===== src/rtl/fifo_burst_pkg.sv =====
// Shared types for the FIFO burst reader: the controller state encoding.
package fifo_burst_pkg;

  typedef enum logic [1:0] {
    IDLE  = 2'd0,
    BURST = 2'd1,
    DRAIN = 2'd2
  } state_t;

endpackage


===== src/rtl/fifo_burst_oreg.sv =====
// Single-entry output register for the burst stream: holds data/last/valid
// steady while the consumer stalls, and refills in the same cycle it drains.
module fifo_burst_oreg
  import fifo_burst_pkg::*;
#(
  parameter int DATA_WIDTH = 8
) (
  input  logic                  clk,
  input  logic                  rst_n,
  input  logic                  load,
  input  logic [DATA_WIDTH-1:0] din,
  input  logic                  last_in,
  input  logic                  ready,
  output logic                  valid,
  output logic [DATA_WIDTH-1:0] data,
  output logic                  last
);

  // A load is only issued when the register is empty or being accepted,
  // so loading always wins over draining.
  always_ff @(posedge clk or negedge rst_n) begin
    if (!rst_n) begin
      valid <= 1'b0;
      data  <= '0;
      last  <= 1'b0;
    end else if (load) begin
      valid <= 1'b1;
      data  <= din;
      last  <= last_in;
    end else if (valid && ready) begin
      valid <= 1'b0;
      last  <= 1'b0;
    end
  end

endmodule


===== src/rtl/fifo_burst_reader.sv =====
// Pulls fixed-length bursts from a first-word-fall-through FIFO onto a
// valid/ready stream. Define FIFO_BURST_READER_TIMEOUT_EN for partial-burst flush.
module fifo_burst_reader
  import fifo_burst_pkg::*;
#(
  parameter int DATA_WIDTH = 8,
  parameter int FIFO_DEPTH = 8,
  parameter int ADDR_WIDTH = $clog2(FIFO_DEPTH),
  parameter int BURST_LEN  = 4,
  parameter int TIMEOUT    = 16
) (
  input  logic                  clk,
  input  logic                  rst_n,
  input  logic [DATA_WIDTH-1:0] fifo_rdata_i,
  input  logic                  fifo_empty_i,
  input  logic [ADDR_WIDTH:0]   fifo_count_i,
  output logic                  fifo_ren_o,
  output logic                  m_valid_o,
  input  logic                  m_ready_i,
  output logic [DATA_WIDTH-1:0] m_data_o,
  output logic                  m_last_o,
  output logic                  busy_o
);

  localparam int PW = $clog2(BURST_LEN + 1);
  localparam logic [ADDR_WIDTH:0] FULL_COUNT = (ADDR_WIDTH + 1)'(BURST_LEN);
  localparam logic [PW-1:0]       FULL_LEN   = PW'(BURST_LEN);

  state_t        state, state_n;
  logic [PW-1:0] pops, pops_n;
  logic [PW-1:0] len, len_n;
  logic          last_pop;

`ifdef FIFO_BURST_READER_TIMEOUT_EN
  localparam int TW = $clog2(TIMEOUT);
  localparam logic [TW-1:0] TIMER_LAST = TW'(TIMEOUT - 1);

  logic [TW-1:0] timer, timer_n;

  always_ff @(posedge clk or negedge rst_n) begin
    if (!rst_n) timer <= '0;
    else        timer <= timer_n;
  end
`endif

  always_ff @(posedge clk or negedge rst_n) begin
    if (!rst_n) begin
      state <= IDLE;
      pops  <= '0;
      len   <= '0;
    end else begin
      state <= state_n;
      pops  <= pops_n;
      len   <= len_n;
    end
  end

  // The burst length is latched on entry so later FIFO occupancy changes
  // cannot stretch or cut the burst in flight.
  always_comb begin
    state_n = state;
    pops_n  = pops;
    len_n   = len;
`ifdef FIFO_BURST_READER_TIMEOUT_EN
    timer_n = '0;
`endif
    fifo_ren_o = (state == BURST) && !fifo_empty_i && (pops < len) &&
                 (!m_valid_o || m_ready_i);
    last_pop   = fifo_ren_o && ((pops + PW'(1)) == len);

    case (state)
      IDLE: begin
        if (fifo_count_i >= FULL_COUNT) begin
          state_n = BURST;
          len_n   = FULL_LEN;
          pops_n  = '0;
        end
`ifdef FIFO_BURST_READER_TIMEOUT_EN
        else if (!fifo_empty_i && fifo_count_i != '0) begin
          if (timer == TIMER_LAST) begin
            state_n = BURST;
            len_n   = PW'(fifo_count_i);
            pops_n  = '0;
          end else begin
            timer_n = timer + TW'(1);
          end
        end
`endif
      end
      BURST: begin
        if (fifo_ren_o) pops_n = pops + PW'(1);
        if (last_pop)   state_n = DRAIN;
      end
      DRAIN: begin
        if (m_valid_o && m_ready_i && m_last_o) state_n = IDLE;
      end
      default: state_n = IDLE;
    endcase
  end

  assign busy_o = (state != IDLE);

  fifo_burst_oreg #(
    .DATA_WIDTH(DATA_WIDTH)
  ) u_oreg (
    .clk    (clk),
    .rst_n  (rst_n),
    .load   (fifo_ren_o),
    .din    (fifo_rdata_i),
    .last_in(last_pop),
    .ready  (m_ready_i),
    .valid  (m_valid_o),
    .data   (m_data_o),
    .last   (m_last_o)
  );

endmodule


===== config.mk =====
export PLATFORM = ihp-sg13g2
export DESIGN_NAME = fifo_burst_reader
export DESIGN_NICKNAME = d
export VERILOG_FILES = /design/src/rtl/fifo_burst_pkg.sv /design/src/rtl/fifo_burst_oreg.sv /design/src/rtl/fifo_burst_reader.sv
export SDC_FILE = /design/constraint.sdc
export NUM_CORES = 1
export LEC_CHECK = 0
export ABC_AREA = 0
export BUFFER_PORTS_ARGS = -buffer_cell sg13g2_buf_4
export CAP_MARGIN = 20
export CORE_AREA = 20 20 83 86
export CTS_BUF_LIST = sg13g2_buf_4 sg13g2_buf_8 sg13g2_buf_16
export DETAILED_ROUTE_END_ITERATION = 10
export DIE_AREA = 0 0 103 106
export MAX_ROUTING_LAYER = Metal4
export PLACE_DENSITY = 0.59
export SLEW_MARGIN = 10
export SYNTH_ARGS = -nofsm -noshare
export SYNTH_HDL_FRONTEND = slang
export SYNTH_SLANG_ARGS = --single-unit

===== constraint.sdc =====
create_clock -name clk -period 0.9 [get_ports clk]
set_clock_uncertainty 0.15 [all_clocks]
set_input_delay 0.09 -clock clk [delete_from_list [all_inputs] [get_ports clk]]
set_output_delay 0.09 -clock clk [all_outputs]
set_load 0.02 [all_outputs]

==> flow_metrics.env, run 1 <==
export IMPL_status="finished, violations left"
export IMPL_violations="setup timing"
export IMPL_slew_viol_final=0
export IMPL_syn_to_final_growth_pct=74.11
export IMPL_start_util=0.3380
export IMPL_fill_cells=196
export IMPL_peakVddDrop_mv=4.094
export IMPL_required_ns=0.82
export IMPL_drv_fanout=0
export IMPL_nets=144
export IMPL_wl_per_cell_um=22.22
export IMPL_dr_pass1_iters=4
export IMPL_ff_latch_area_um2=789.3
export IMPL_cts_made_buffers=5
export IMPL_antenna_cells=0
export IMPL_gr_usage_all_layers=0.05441
export IMPL_syn_area_per_cell_um2=21.99
export IMPL_fin_crit_ns=1.157
export IMPL_ios=28
export IMPL_cts_clk_slew_worst_paths_ns=0.04
export IMPL_port_buffers=25
export IMPL_chipWidth_um=103
export IMPL_grt_pass1_vias=725
export IMPL_tap_cells=0
export IMPL_routed_wl_um=2867
export IMPL_syn_inst=58
export IMPL_p_per_area_nw_per_um2=626.8
export IMPL_p_clk_frac=0.276
export IMPL_rows=16
export IMPL_switching_share=0.1387
export IMPL_path_delay_family="buffers and inverters"
export IMPL_antenna_found_initial=0
export IMPL_dp_worst_setup_slack_ns=-0.1835
export IMPL_vias_per_cell=5.008
export IMPL_coreArea_um2=3774
export IMPL_layout_drive_gt1_share=0.3411
export IMPL_routed_wl_metal4_um=25
export IMPL_fin_ws_ns=-0.2567
export IMPL_hold_violations=0
export IMPL_grt_setup_unrepaired="true"
export IMPL_p_leak_nw=120.3
export IMPL_wl_metal2_um=1415
export IMPL_synth_area_um2=1276
export IMPL_pwr_share_seq=0.667
export IMPL_clock_latency_ns=0.18
export IMPL_crit_type="reg2reg"
export IMPL_synth_cell_types=19
export IMPL_max_slew_margin=0.9395
export IMPL_cts_buffer_depth=2
export IMPL_cts_max_level=2
export IMPL_arrival_ns=1.07
export IMPL_path_buf_inv=4
export IMPL_overflow=0
export IMPL_cts_tree="done"
export IMPL_cp_max_fo=8
export IMPL_clock_root_buffer="buf_4"
export IMPL_cts_sink_count=16
export IMPL_dp_cells=101
export IMPL_die_area_um2=10920
export IMPL_path_cells="nor2b_2 > nand4_1 > buf_4 > inv_8 > buf_16 > buf_1 > mux2_1"
export IMPL_route_metal3_wl_um=1426
export IMPL_end_kind="flip-flop"
export IMPL_comb_power_share=0.058
export IMPL_setup_violations=17
export IMPL_dp_hpwl_um=2077
export IMPL_vias=646
export IMPL_p_switching_w=0.0001931
export IMPL_yosysSeqAreaShare=0.6145
export IMPL_grt_max_degree=9
export IMPL_ant_nets=0
export IMPL_die_h_um=106
export IMPL_gp_congestion=0.6514
export IMPL_synth_top_area_frac=0.6145
export IMPL_ys_ff_latch=16
export IMPL_crit_path_top_delay_cell="dfrbpq_1"
export IMPL_drc=0
export IMPL_final_instance_count_excl_fill=129
export IMPL_maxCapViolCount=0
export IMPL_ys_top_cells_by_area="dfrbpq_1 (61%), mux2_1 (16%), inv_1 (2.6%), nand4_1 (2.6%), a21oi_1 (2.1%)"
export IMPL_fin_tns_setup_ns=-3.008
export IMPL_multiInputGateArea_um2=433.6
export IMPL_slowest_delay_ns=0.19
export IMPL_worst_hold_path_type="in2reg"
export IMPL_syn_num_nets=74
export IMPL_max_freq_mhz=864.5
export IMPL_ys_flop_type="dfrbpq_1"
export IMPL_grt_pass1_wl_um=4435
export IMPL_synth_warnings=1
export IMPL_tightest_slew_ns=0.1516
export IMPL_start_kind="flip-flop"
export IMPL_power_internal_w=0.001199
export IMPL_synth_top_area_cell="dfrbpq_1"
export IMPL_detail_route_iter0_violations=8
export IMPL_final_period_utilization=1.285
tightest hold or removal path, cell delays in order:
cell     delay, ns
buf_4         0.06
or2_1         0.11
a22oi_1       0.08
flip-flops by register name, summed over array words and instances, names as in the netlist:
name,count
u_oreg.data,8
pops,3
state,2
len,1
u_oreg.last,1
u_oreg.valid,1
layout by cell type (no fill, tap or decap), types with 2 or more instances in the layout:
master	netlist	layout
a21oi_1	3	3
buf_1	0	22
buf_16	0	2
buf_2	0	2
buf_4	1	30
buf_8	0	2
dfrbpq_1	16	13
dfrbpq_2	0	3
dlygate4sd3_1	0	11
inv_1	6	9
mux2_1	11	11
nand2b_1	2	2
nand3_1	2	2
nand4_1	3	3
nor2b_1	2	2
nor2b_2	2	2
what timing repair did:
action | 4_1_cts | 5_1_grt
pin swaps | 4 | 0
hold endpoints to repair | 12 | 0
setup endpoints to repair | 17 | 18
setup buffers | 4 | 8
hold buffers | 11 | 0
cloned | 0 | 0
resized for setup | 6 | 5
cells by family (layout without fill, tap and decap cells):
family                 count (synthesis)  after routing  synth area share
muxes                                 11             11            0.1565
buffers and inverters                  8             79           0.05121
and+or+nand+nor                       16             16            0.1195
AOI/OAI and AO/OA                      7              7           0.05829
DFF                                   16             16            0.6145
path summary, 6_finish.rpt:
check / depth (start not counted) / end / from / slack [ns]
setup reg to reg: 7 / u_oreg.data[1] / state[0] / -0.26
setup / recovery: 7 / u_oreg.data[1] / state[0] / -0.26
hold / removal: 3 / pops[2] / fifo_count_i[3] / 0.05
max in group asynchronous: 3 / state[0] / rst_n / 0.06
min in group asynchronous: 2 / state[1] / rst_n / 0.32
hold reg to reg: 1 / u_oreg.data[7] / u_oreg.data[7] / 0.17
power by group through the flow:
| stage | sequential, W | combinational (W) | clock [W] |
|---|---|---|---|
| finish | 0.000928 | 0.0000801 | 0.000384 |
| global route | 0.000927 | 0.0000849 | 0.000429 |
| CTS | 0.000928 | 0.0000798 | 0.000393 |
| detailed placement | 0.000938 | 0.0000503 | 0 |
| global placement | 0.000938 | 0.0000497 | 0 |
| floorplan | 0.000938 | 0.00000408 | 0 |
layer usage:
layer / GRT usage / vias up / part of all wire
Metal1: - / 355 / -
Metal4: 0 / 0 / 0.0087
Metal2: 0.08598 / 283 / 0.49
Metal5: - / - / 0
Metal3: 0.07077 / 8 / 0.50
layout make-up:
class | count | share of cell area
repair buffers | 64 | 0.3864
inverters | 7 | 0.02288
multi-input cells | 34 | 0.1953
clock inverters | 3 | 0.007353
flip-flops and latches | 16 | 0.3554
clock buffers | 5 | 0.03268
per-stage QoR:
step | area [µm²] | hold slack, ns | util | power [W]
floorplan | 1277 | 0.03701 | - | 0.0009425
global placement | 1811 | 0.1353 | 0.4798 | 0.0009876
detailed placement | 1811 | 0.1346 | 0.4798 | 0.0009883
CTS | 2156 | 0.04221 | 0.5712 | 0.001400
global route | 2221 | 0.04658 | 0.5885 | 0.001440
finish | 2221 | 0.05287 | 0.5885 | 0.001392
cells in the mapped netlist (2+ instances only):
cell      number
nor2_1         2
nor2b_1        2
nor2b_2        2
mux2_1        11
a21oi_1        3
inv_1          6
nand3_1        2
nand2b_1       2
dfrbpq_1      16
nand4_1        3
Power figures use the tool's default switching activity.
==> run 2: changes to the inputs <==
--- a/config.mk
+++ b/config.mk
@@ -6,7 +6,7 @@
 export NUM_CORES = 1
 export LEC_CHECK = 0
 export ABC_AREA = 0
-export BUFFER_PORTS_ARGS = -buffer_cell sg13g2_buf_4
+export BUFFER_PORTS_ARGS = -buffer_cell sg13g2_buf_2
 export CAP_MARGIN = 20
 export CORE_AREA = 20 20 83 86
 export CTS_BUF_LIST = sg13g2_buf_4 sg13g2_buf_8 sg13g2_buf_16
@@ -14,6 +14,7 @@
 export DIE_AREA = 0 0 103 106
 export MAX_ROUTING_LAYER = Metal4
 export PLACE_DENSITY = 0.59
+export REMOVE_ABC_BUFFERS = 1
 export SLEW_MARGIN = 10
 export SYNTH_ARGS = -nofsm -noshare
 export SYNTH_HDL_FRONTEND = slang
==> run 2 against run 1 <==
  * The run still ends with setup timing unresolved
  * Core utilization down 2.8 points
  * Cell count down 3.9%
  * Combinational power down 15%
  * Flip-flop and latch count unchanged
  * Setup slack better by 0.049 ns
  * Wire length up 2.8%
  * Via count up 0.15%
  * Largest cell class is now sequential cells
==> flow_metrics.env, run 2 (synthesis gave the netlist of run 1 again) <==
export IMPL_fin_crit_ns=1.107
export IMPL_grt_setup_unrepaired="true"
export IMPL_syn_to_final_growth_pct=65.86
export IMPL_detail_route_iter0_violations=13
export IMPL_die_area_um2=10920
export IMPL_p_leak_nw=124.4
export IMPL_layout_common_cells="buf_2 (25), buf_1 (17), dfrbpq_1 (14), mux2_1 (11), dlygate4sd3_1 (11)"
export IMPL_cts_sink_count=16
export IMPL_max_slew_margin=0.9535
export IMPL_die_h_um=106
export IMPL_crit_type="reg2reg"
export IMPL_cp_max_fo=5
export IMPL_fin_ws_ns=-0.2073
export IMPL_p_clk_frac=0.269
export IMPL_antenna_found_initial=0
export IMPL_final_area_um2=2116
export IMPL_p_switching_w=0.0001862
export IMPL_vias=647
export IMPL_dp_hpwl_um=2092
export IMPL_routed_wl_um=2948
export IMPL_maxCapViolCount=0
export IMPL_largest_reg_flops=8
export IMPL_layout_commonest_cell="buf_2"
export IMPL_grt_pass1_vias=696
export IMPL_gp_congestion=0.6307
export IMPL_final_period_utilization=1.230
export IMPL_whs_endpoint="pops[2]"
export IMPL_power_internal_w=0.001177
export IMPL_comb_power_share=0.050
export IMPL_dp_worst_setup_slack_ns=-0.1374
export IMPL_clock_latency_ns=0.18
export IMPL_grt_pass1_wl_um=4384
export IMPL_p_per_area_nw_per_um2=644.2
export IMPL_dr_pass1_iters=4
export IMPL_slew_viol_final=0
export IMPL_arrival_ns=1.02
export IMPL_violations="setup timing"
export IMPL_placed_area_um2=1675
export IMPL_switching_share=0.1366
export IMPL_top_register="u_oreg.data"
export IMPL_start_util=0.3380
export IMPL_min_delay_start="fifo_empty_i"
export IMPL_ant_nets=0
export IMPL_drv_fanout=0
export IMPL_routed_wl_metal4_um=8
export IMPL_rows=16
export IMPL_reg_top3="u_oreg.data: 8 flops, pops: 3 flops, state: 2 flops"
export IMPL_drc=0
export IMPL_cts_tree="done"
export IMPL_r2r_cells=7
export IMPL_tightest_slew_ns=0.1165
export IMPL_route_metal3_wl_um=1480
export IMPL_vias_per_cell=5.218
export IMPL_hold_violations=0
export IMPL_max_freq_mhz=903.1
export IMPL_ios=28
export IMPL_cts_buffer_depth=2
export IMPL_wl_per_cell_um=23.77
export IMPL_reg2reg_from="len[2]"
export IMPL_overflow=0
export IMPL_cts_clk_slew_worst_paths_ns=0.04
export IMPL_fill_cells=200
export IMPL_coreArea_um2=3774
export IMPL_wl_metal2_um=1459
export IMPL_cts_max_level=2
export IMPL_clock_root_buffer="buf_4"
export IMPL_setup_violations=18
export IMPL_chipWidth_um=103
export IMPL_start_kind="flip-flop"
export IMPL_gr_usage_all_layers=0.05374
export IMPL_peakVddDrop_mv=3.987
export IMPL_end_kind="flip-flop"
export IMPL_pwr_share_seq=0.681
export IMPL_reg2reg_slack_ns=-0.21
export IMPL_status="finished, violations left"
export IMPL_nets=142
export IMPL_cts_made_buffers=5
export IMPL_port_buffers=25
export IMPL_required_ns=0.81
export IMPL_grt_max_degree=9
export IMPL_worst_hold_path_type="in2reg"
export IMPL_r2r_end="u_oreg.data[5]"
export IMPL_layout_drive_gt1_share=0.3790
export IMPL_tap_cells=0
export IMPL_antenna_cells=0
export IMPL_whs_path_depth=5
run 2: changes by cell type in the layout (fill, tap and decap cells not counted), moves of 3 or more:
cell	previous run	this run
buf_1	22	17
buf_2	2	25
buf_8	2	5
buf_4	30	7
inv_1	9	5
run 2: worst max path at each step:
| stage | from | endpoint | slack, ns | depth (start not counted) |
|---|---|---|---|---|
| 2_1_floorplan | u_oreg.valid | u_oreg.data[0] | -0.36 | 4 |
| 3_3_place_gp | len[2] | u_oreg.data[5] | -0.13 | 6 |
| 3_5_place_dp | len[2] | u_oreg.data[0] | -0.14 | 6 |
| 4_1_cts | state[0] | fifo_ren_o | -0.20 | 6 |
| 5_1_grt | len[2] | fifo_ren_o | -0.28 | 6 |
| 6_report | len[2] | u_oreg.data[5] | -0.21 | 7 |
run 2: layer usage:
layer / part of all wire / global-route usage / vias to the layer above
Metal3: 0.50 / 0.06912 / 2
Metal5: 0 / - / -
Metal4: 0.0027 / 0 / 0
Metal2: 0.49 / 0.08598 / 295
Metal1: - / - / 350
run 2: cell type report:
class	count	area, µm²	share of cell area
Clock buffer	5	72.58	0.03431
Timing Repair Buffer	62	767.5	0.3628
Multi-Input combinational cell	34	435.5	0.2058
Sequential cell	16	787.5	0.3722
Inverter	7	52.62	0.02487
run 2: repair_timing:
item                                    in CTS  in global routing
resized for setup                            8                  8
endpoints found under the setup margin      18                 19
hold buffers                                11                  0
setup buffers                                5                  6
pin swaps                                    3                  2
endpoints found under the hold margin       14                  0
run 2: worst max-delay path: stages, from the launching register on:
cell and delay, ns:
dfrbpq_2 0.19, nor2b_2 0.11, nand4_1 0.11, buf_4 0.11, inv_8 0.03, buf_16 0.07
buf_1 0.07, mux2_1 0.15
run 2: power groups by stage:
stage | logic [W] | clock network, W | registers, W
3_3_place_gp | 0.0000377 | 0 | 0.000938
5_1_grt | 0.0000720 | 0.000402 | 0.000927
6_report | 0.0000677 | 0.000367 | 0.000928
3_5_place_dp | 0.0000376 | 0 | 0.000938
2_1_floorplan | 0.00000408 | 0 | 0.000938
4_1_cts | 0.0000669 | 0.000369 | 0.000928
run 2: metrics by stage:
step	total power, W	utilization	setup TNS (ns)	hold slack [ns]	std cells
6_report	0.001363	0.5606	-2.374	0.05289	124
5_1_grt	0.001401	0.5606	-3.477	0.05359	124
4_1_cts	0.001364	0.5361	-1.804	0.02881	120
3_5_place_dp	0.0009753	0.4438	-1.309	0.1306	101
3_3_place_gp	0.0009754	0.4438	-1.245	0.1303	101
2_1_floorplan	0.0009423	-	-4.352	0.03701	57
